[src/rtl/mem_access_unit.sv]
// rtl/mem_access_unit.sv - single-outstanding load/store memory access unit
// Accepts one request at a time, issues a word-aligned byte-enabled access and reports completion.
module mem_access_unit (
    input  logic        clk,
    input  logic        rst,
    input  logic        req_valid,
    output logic        req_ready,
    input  logic        req_we,
    input  logic [2:0]  req_type,
    input  logic [31:0] req_addr,
    input  logic [31:0] req_wdata,
    output logic        mem_req,
    output logic        mem_we,
    output logic [31:0] mem_addr,
    output logic [3:0]  mem_be,
    output logic [31:0] mem_wdata,
    input  logic        mem_gnt,
    input  logic        mem_rvalid,
    input  logic [31:0] mem_rdata,
    output logic        ld_valid,
    output logic [31:0] ld_mdr,
    output logic [31:0] ld_addr,
    output logic [2:0]  ld_type,
    output logic        st_done,
    output logic        misalign
);

    typedef enum logic [1:0] {IDLE, ISSUE, WAIT_R} state_t;

    state_t      state;
    logic        lat_we;
    logic [2:0]  lat_type;
    logic [31:0] lat_addr;

    logic        req_misalign;
    logic [3:0]  be_calc;
    logic [31:0] wdata_calc;

    // Lane selection and store-data replication decoded straight from the request.
    always_comb begin
        req_misalign = 1'b0;
        be_calc      = 4'b0000;
        wdata_calc   = 32'h0;
        case (req_type)
            3'b000, 3'b011: begin
                be_calc    = 4'b0001 << req_addr[1:0];
                wdata_calc = {4{req_wdata[7:0]}};
            end
            3'b001, 3'b100: begin
                be_calc      = req_addr[1] ? 4'b1100 : 4'b0011;
                wdata_calc   = {2{req_wdata[15:0]}};
                req_misalign = req_addr[0];
            end
            3'b010: begin
                be_calc      = 4'b1111;
                wdata_calc   = req_wdata;
                req_misalign = |req_addr[1:0];
            end
            default: req_misalign = 1'b1;
        endcase
        if (!req_we) begin
            wdata_calc = 32'h0;
        end
    end

    always_ff @(posedge clk) begin
        if (rst) begin
            state     <= IDLE;
            req_ready <= 1'b0;
            mem_req   <= 1'b0;
            mem_we    <= 1'b0;
            mem_addr  <= 32'h0;
            mem_be    <= 4'b0000;
            mem_wdata <= 32'h0;
            ld_valid  <= 1'b0;
            ld_mdr    <= 32'h0;
            ld_addr   <= 32'h0;
            ld_type   <= 3'b000;
            st_done   <= 1'b0;
            misalign  <= 1'b0;
            lat_we    <= 1'b0;
            lat_type  <= 3'b000;
            lat_addr  <= 32'h0;
        end else begin
            ld_valid <= 1'b0;
            st_done  <= 1'b0;
            misalign <= 1'b0;
            case (state)
                IDLE: begin
                    req_ready <= 1'b1;
                    if (req_valid && req_ready) begin
                        lat_we   <= req_we;
                        lat_type <= req_type;
                        lat_addr <= req_addr;
                        if (req_misalign) begin
                            misalign <= 1'b1;
                        end else begin
                            state     <= ISSUE;
                            req_ready <= 1'b0;
                            mem_req   <= 1'b1;
                            mem_we    <= req_we;
                            mem_addr  <= {req_addr[31:2], 2'b00};
                            mem_be    <= be_calc;
                            mem_wdata <= wdata_calc;
                        end
                    end
                end
                ISSUE: begin
                    if (mem_gnt) begin
                        mem_req   <= 1'b0;
                        mem_we    <= 1'b0;
                        mem_addr  <= 32'h0;
                        mem_be    <= 4'b0000;
                        mem_wdata <= 32'h0;
                        if (lat_we) begin
                            state     <= IDLE;
                            st_done   <= 1'b1;
                            req_ready <= 1'b1;
                        end else begin
                            state <= WAIT_R;
                        end
                    end
                end
                WAIT_R: begin
                    // Read data is captured raw; byte extraction happens downstream.
                    if (mem_rvalid) begin
                        state     <= IDLE;
                        req_ready <= 1'b1;
                        ld_valid  <= 1'b1;
                        ld_mdr    <= mem_rdata;
                        ld_addr   <= lat_addr;
                        ld_type   <= lat_type;
                    end
                end
                default: state <= IDLE;
            endcase
        end
    end

endmodule

[config.mk]
export PLATFORM = asap7
export DESIGN_NAME = mem_access_unit
export DESIGN_NICKNAME = d
export VERILOG_FILES = /design/src/rtl/mem_access_unit.sv
export SDC_FILE = /design/constraint.sdc
export NUM_CORES = 1
export LEC_CHECK = 0
export ABC_AREA = 1
export BUFFER_PORTS_ARGS = -buffer_cell BUFx3_ASAP7_75t_R
export CAP_MARGIN = 5
export CORE_MARGIN = 1.2
export CORE_UTILIZATION = 49
export CORNER = TC
export DETAILED_ROUTE_END_ITERATION = 10
export PLACE_DENSITY_LB_ADDON = 0.25
export SKIP_LAST_GASP = 1
export SYNTH_ARGS = -nofsm -noshare
export SYNTH_HDL_FRONTEND = slang
export SYNTH_SLANG_ARGS = --single-unit
[constraint.sdc]
# times in ps, capacitances in fF
create_clock -name clk -period 260 [get_ports clk]
set_input_delay 13 -clock clk [delete_from_list [all_inputs] [get_ports clk]]
set_output_delay 13 -clock clk [all_outputs]
set_load 1 [all_outputs]
* Word-level counts from Yosys, hierarchy flattened
Cells that the tools add are included.
** Cells by class
- Eq/ne operators :: 11
- Shift operators :: 1
- Multiplexer cells :: 37
- Bitwise operators :: 5
- Reduce and logical (&&, ||, !) cells :: 16
** Operators by type and width (number)
- 32-bit two-way mux :: 6
- 32-bit one-hot mux with 2 select lines :: 2
- 32-bit one-hot mux with 3 select lines :: 1
- 4-bit two-way mux :: 4
- 1-bit two-way mux :: 12
- 4-bit one-hot mux with 3 select lines :: 1
- 4-bit AND reduction :: 3
- 2-bit two-way mux :: 5
- 2-bit != test, second input constant :: 5
- 4-bit one-hot mux with 2 select lines :: 1
- 2-bit OR reduction :: 4
- 3-bit by 2-bit equality test with 1-bit output, second input constant :: 2
- 1-bit one-hot mux with 3 select lines :: 2
- 2-bit one-hot mux with 3 select lines :: 1
- 3-bit OR reduction :: 2
- 1-bit inverter :: 5
- 1-bit one-hot mux with 2 select lines :: 2
- 2-bit AND reduction :: 2
- 1-bit by 2-bit << shifter with 4-bit output, first input constant :: 1
- 3-bit by 1-bit equality test with 1-bit output, second input constant :: 1
- 3-bit equality test, second input constant :: 1
- 3-bit logical NOT :: 1
- 3-bit nonzero test :: 1
- 2-bit by 1-bit equality test with 1-bit output, second input constant :: 1
- other kinds (4) :: 4
** Storage, ports and cells
- Bits in registers :: 179
- Input port bits :: 105
- Output and inout bits :: 141

* Logic depth before layout (Yosys ltp)
- Depth after elaboration :: 7
- Gate-level depth with buffers :: 9
- Gate-level depth less buffers :: 8

* Least setup slack after synthesis
OpenSTA, ideal clock, no wires.
- Path type :: reg2reg
- Start :: register state[1]
- End :: register mem_addr[10]
- Arrival :: 250.5 ps
- Data required time :: 238.5 ps
- Setup slack :: -12.0 ps
- Stages on the path, launching flop included :: 10
- Clock period less this slack :: 272.0 ps
- Cell sequence :: DFFHQNx1 BUFx3 AND2x2 NAND3x2 INVx2 AOI21x1 BUFx3 BUFx6f NAND2x1 AOI21x1
** Between the ends
- Longest elaborated chain between the ends :: 3
- Elaborated cells on any way between the ends :: 8
- Those cells by class :: 4 x eq/ne; 1 x mux; 3 x reduce/logical
** RTL lines
- from (decl) :: RTL line 30 : state_t state;
- from (signal assigned) :: RTL line 68 : state <= IDLE;
- from (signal assigned) :: RTL line 98 : state <= ISSUE;
- from (signal assigned) :: RTL line 116 : state <= IDLE;
- 2-bit by 1-bit equality test with 1-bit output / 2-bit logical NOT (equally long branches) :: RTL line 88 : case (state)
- 2-bit != test (no source line) / 2-bit nonzero test (equally long branches)
- 4-bit AND reduction (no source line)
- to (signal assigned) :: RTL line 102 : mem_addr <= {req_addr[31:2], 2'b00};
- to (decl) :: RTL line 14 : output logic [31:0] mem_addr,
Parallel ways exist; a longest one is shown, timed or not.
A chain may end at the register's enable or synchronous reset.

* Worst setup path after layout
- Start :: register state[1]
- End :: register mem_wdata[3]
** Between the ends
- Longest elaborated chain between the ends :: 3
- Elaborated cells on any way between the ends :: 8
- Those cells by class :: 4 x eq/ne; 1 x mux; 3 x reduce/logical
** RTL lines
- 2-bit by 1-bit equality test with 1-bit output / 2-bit logical NOT (equally long branches) :: RTL line 88
- 2-bit != test (no source line) / 2-bit nonzero test (equally long branches)
- 4-bit AND reduction (no source line)
- to (signal assigned) :: RTL line 104 : mem_wdata <= wdata_calc;
- to (decl) :: RTL line 16 : output logic [31:0] mem_wdata,
Parallel ways exist; a longest one is shown, timed or not.

==> impl_metrics.toml <==
[outcome]
status = "finished clean"

[synthesis]
synth_top_cell_by_area = "DFFHQNx1"
yosys-top-cells-area = "DFFHQNx1 (43%), NAND2x1 (13%), OA211x2 (9.4%), AOI21x1 (8.8%), INVx1 (6.1%)"
synth_xor_area_share_pct = 0
synth_area_um2 = 121
synth_compound_area_share_pct = 23.4
synth_top_area_share_pct = 42.7
synth_comb_area_leader = "compound AO/OA/AOI/OAI gates"
avgSynthCellArea_um2 = 0.126
ys_warn_count = 1
synth_simple_gate_area_share_pct = 22.6
synthAdderAreaFrac_pct = 0
synthCells = 959
synthDistinctLibCells = 24
yosysSeqAreaShare_pct = 42.7
ys_ff_latch = 177

[global_route]
track_usage_pct = 10.6
first_global_vias = 9578
grt_pass1_wl_um = 4560
grt_max_degree = 58
overflow = 0

[sta]
whs_ps = 1.88
hold_viol_final = 0
fin_skew_ps = 5.66
slew_violations = 0
fmax_mhz = 3920
setup_violations = 0
max_slew.worst_pin.slew_ps = 169
relSlewSlack_pct = 47.1
fin_crit_sh_pct = 98.1
min_period_ps = 255
final.setup.tns_ps = 0
finalWorstSetupSlack_ps = 5.00
rsz0062_at_grt = "yes"

[critical_path]
critPathMaxStageDelay_ps = 65
r2r_cells = 7
rrSetupSlack_ps = 5
crit_type = "flip-flop to flip-flop"
crit_family = "simple AND/OR/NAND/NOR gates"
critPathMaxFanout = 20
rr_startpoint = "state[1]"
cpMaxStageDelayCell = "DFFHQNx1"
crit_arrival_ps = 321
cpMostUsedCell = "NOR2x1"
cp-start-kind = "flip-flop"
cp-end-kind = "flip-flop"
path_buf_inv = 2
required_ps = 326
rr_endpoint = "mem_wdata[3]"
crit_chain = "INVx1, NOR2x1, OR3x1, BUFx6f, NOR2x1, OAI21x1, AOI21x1"
cp.depth = 7

[placed_design]
dp.cells = 1281
gp_congestion = 0.533
port_buffers = 243
pre_cts_slack_ps = 8.08
placed_area_um2 = 144
dp_hpwl_um = 1890

[final_layout]
antenna_cells = 0
area_growth_pct = 38.8
fin_cells = 1559
finalInstanceArea_um2 = 168
drive_gt1_share_pct = 46.6
fin_util_pct = 69.6
fillers = 1242
num-nets-final = 1538

[pwr]
power_density_mw_per_mm2 = 11100
p_leak_nw = 169
ir_drop_uv = 5060
finalPower_mw = 1.86

[floorplan]
die_x_um = 18.1
pin_count = 246
core_area_um2 = 241
die_h_um = 18.1
rows = 57
dieArea_um2 = 328
initial_utilization_pct = 50.2

[min_path]
whs_endpoint = "mem_addr[24]"
hold_path_startpoint = "req_addr[24]"
min_path_type = "input pin to flip-flop"
min_path_cells = 6

[clock_tree]
root_buffer = "BUFx4"
cts_sinks = 177
cts_tree = "done"
clkLatencyLatePin_ps = 85
numCtsBuffers = 17
htree_levels = 4
path_clk_slew_ps = 20
cts_setup_buffers = 0
clock_path_buffers = 2

[route]
drtIter0Drc = 128
wl_um = 2890
m2_length_um = 1040
route.m3.wl_um = 1400
routed-via-count = 9947
routedWlPerCell_um = 1.85
drtPass1Iterations = 4
antenna_left = 0
wl_m4_um = 294
drcViolationCount = 0
via_per_inst = 6.38

[run]
max-cap-violations = 0
[layout make-up]
class / instances / area [um2] / area share (%)
timing repair buffer: 528 / 43.7 / 26.1
inverter: 172 / 7.65 / 4.56
multi-input combinational: 535 / 55.6 / 33.1
sequential: 177 / 51.6 / 30.8
clock buffer: 19 / 3.88 / 2.31
tap: 114 / 3.32 / 1.98
tie: 2 / 0.0875 / 0.0521
clock inverter: 12 / 1.98 / 1.18
[synth_stat cells]
cell type and count:
AND2x2 2, AND3x1 7, AO21x1 6, AOI211x1 1, AOI21x1 91, BUFx2 57
BUFx3 10, BUFx6f 7, DFFHQNx1 177, INVx1 168, INVx2 2, INVx3 2
NAND2x1 182, NAND2x2 2, NAND3x2 1, NOR2x1 48, NOR2x2 2, NOR3x1 13
OA211x2 97, OA21x2 5, OAI21x1 44, OR3x1 2, OR4x1 32, TIELOx1 1
[power breakdown]
part | leakage [nW] | switching, mW | internal [mW]
clock | 7.20 | 0.327 | 0.337
sequential | 39.1 | 0.0154 | 0.849
combinational | 122 | 0.168 | 0.163
total | 169 | 0.510 | 1.35
[per-layer routing]
layer  track usage, %  vias up  part of all wire [%]
M1                  -     4014                     -
M2               22.9     5152                    36
M3               21.7      617                    49
M4               3.70      164                    10
M5               3.42        0                   5.2
M6                  0        0                     0
M7                  0        -                     0
[worst max-delay path by stage]
stage                         from       endpoint  slack [ps]
final                     state[1]   mem_wdata[3]           5
after global routing      state[1]      mem_be[0]          -3
after CTS                 state[1]   mem_addr[30]           4
after detailed placement  state[1]  mem_wdata[24]           8
after global placement    state[1]  mem_wdata[26]          13
after floorplan           state[1]   mem_addr[10]        -0.6
[cell families (layout without fill, tap and decap cells)]
family          after synthesis  count (layout)
simple gates                291             291
buf+inv                     246             731
compound gates              244             244
flops                       177             177
other cells                   1               2
[timing repair]
action | CTS | global route
endpoints found under the setup margin | 0 | 54
hold buffers | 246 | 1
gates resized for setup | 0 | 5
endpoints found under the hold margin | 142 | 1
[cells in the final DEF (no fill, tap or decap), types with 7 or more instances in the layout]
cell type | synthesis | routed
AND3x1 | 7 | 7
BUFx6f | 7 | 15
DFFHQNx1 | 177 | 177
NOR2x1 | 48 | 48
INVx1 | 168 | 167
OR4x1 | 32 | 32
INVx3 | 2 | 10
AOI21x1 | 91 | 91
BUFx2 | 57 | 248
NOR3x1 | 13 | 13
BUFx3 | 10 | 263
OA211x2 | 97 | 97
BUFx10 | 0 | 18
NAND2x1 | 182 | 182
OAI21x1 | 44 | 44
[worst reg2reg max path, stage by stage, from the launching register on]
cell and delay (ps):
DFFHQNx1 65, INVx1 28, NOR2x1 15, OR3x1 37, BUFx6f 31, NOR2x1 32
OAI21x1 16, AOI21x1 13
[registers in the layout, summed over array words and instances (netlist names)]
signal and count:
lat_addr 32, lat_type 3, lat_we 1, ld_addr 32, ld_mdr 32, ld_type 3
ld_valid 1, mem_addr 30, mem_be 4, mem_req 1, mem_wdata 32, mem_we 1
misalign 1, req_ready 1, st_done 1, state 2
No activity file was read; power rests on OpenSTA's default activity.
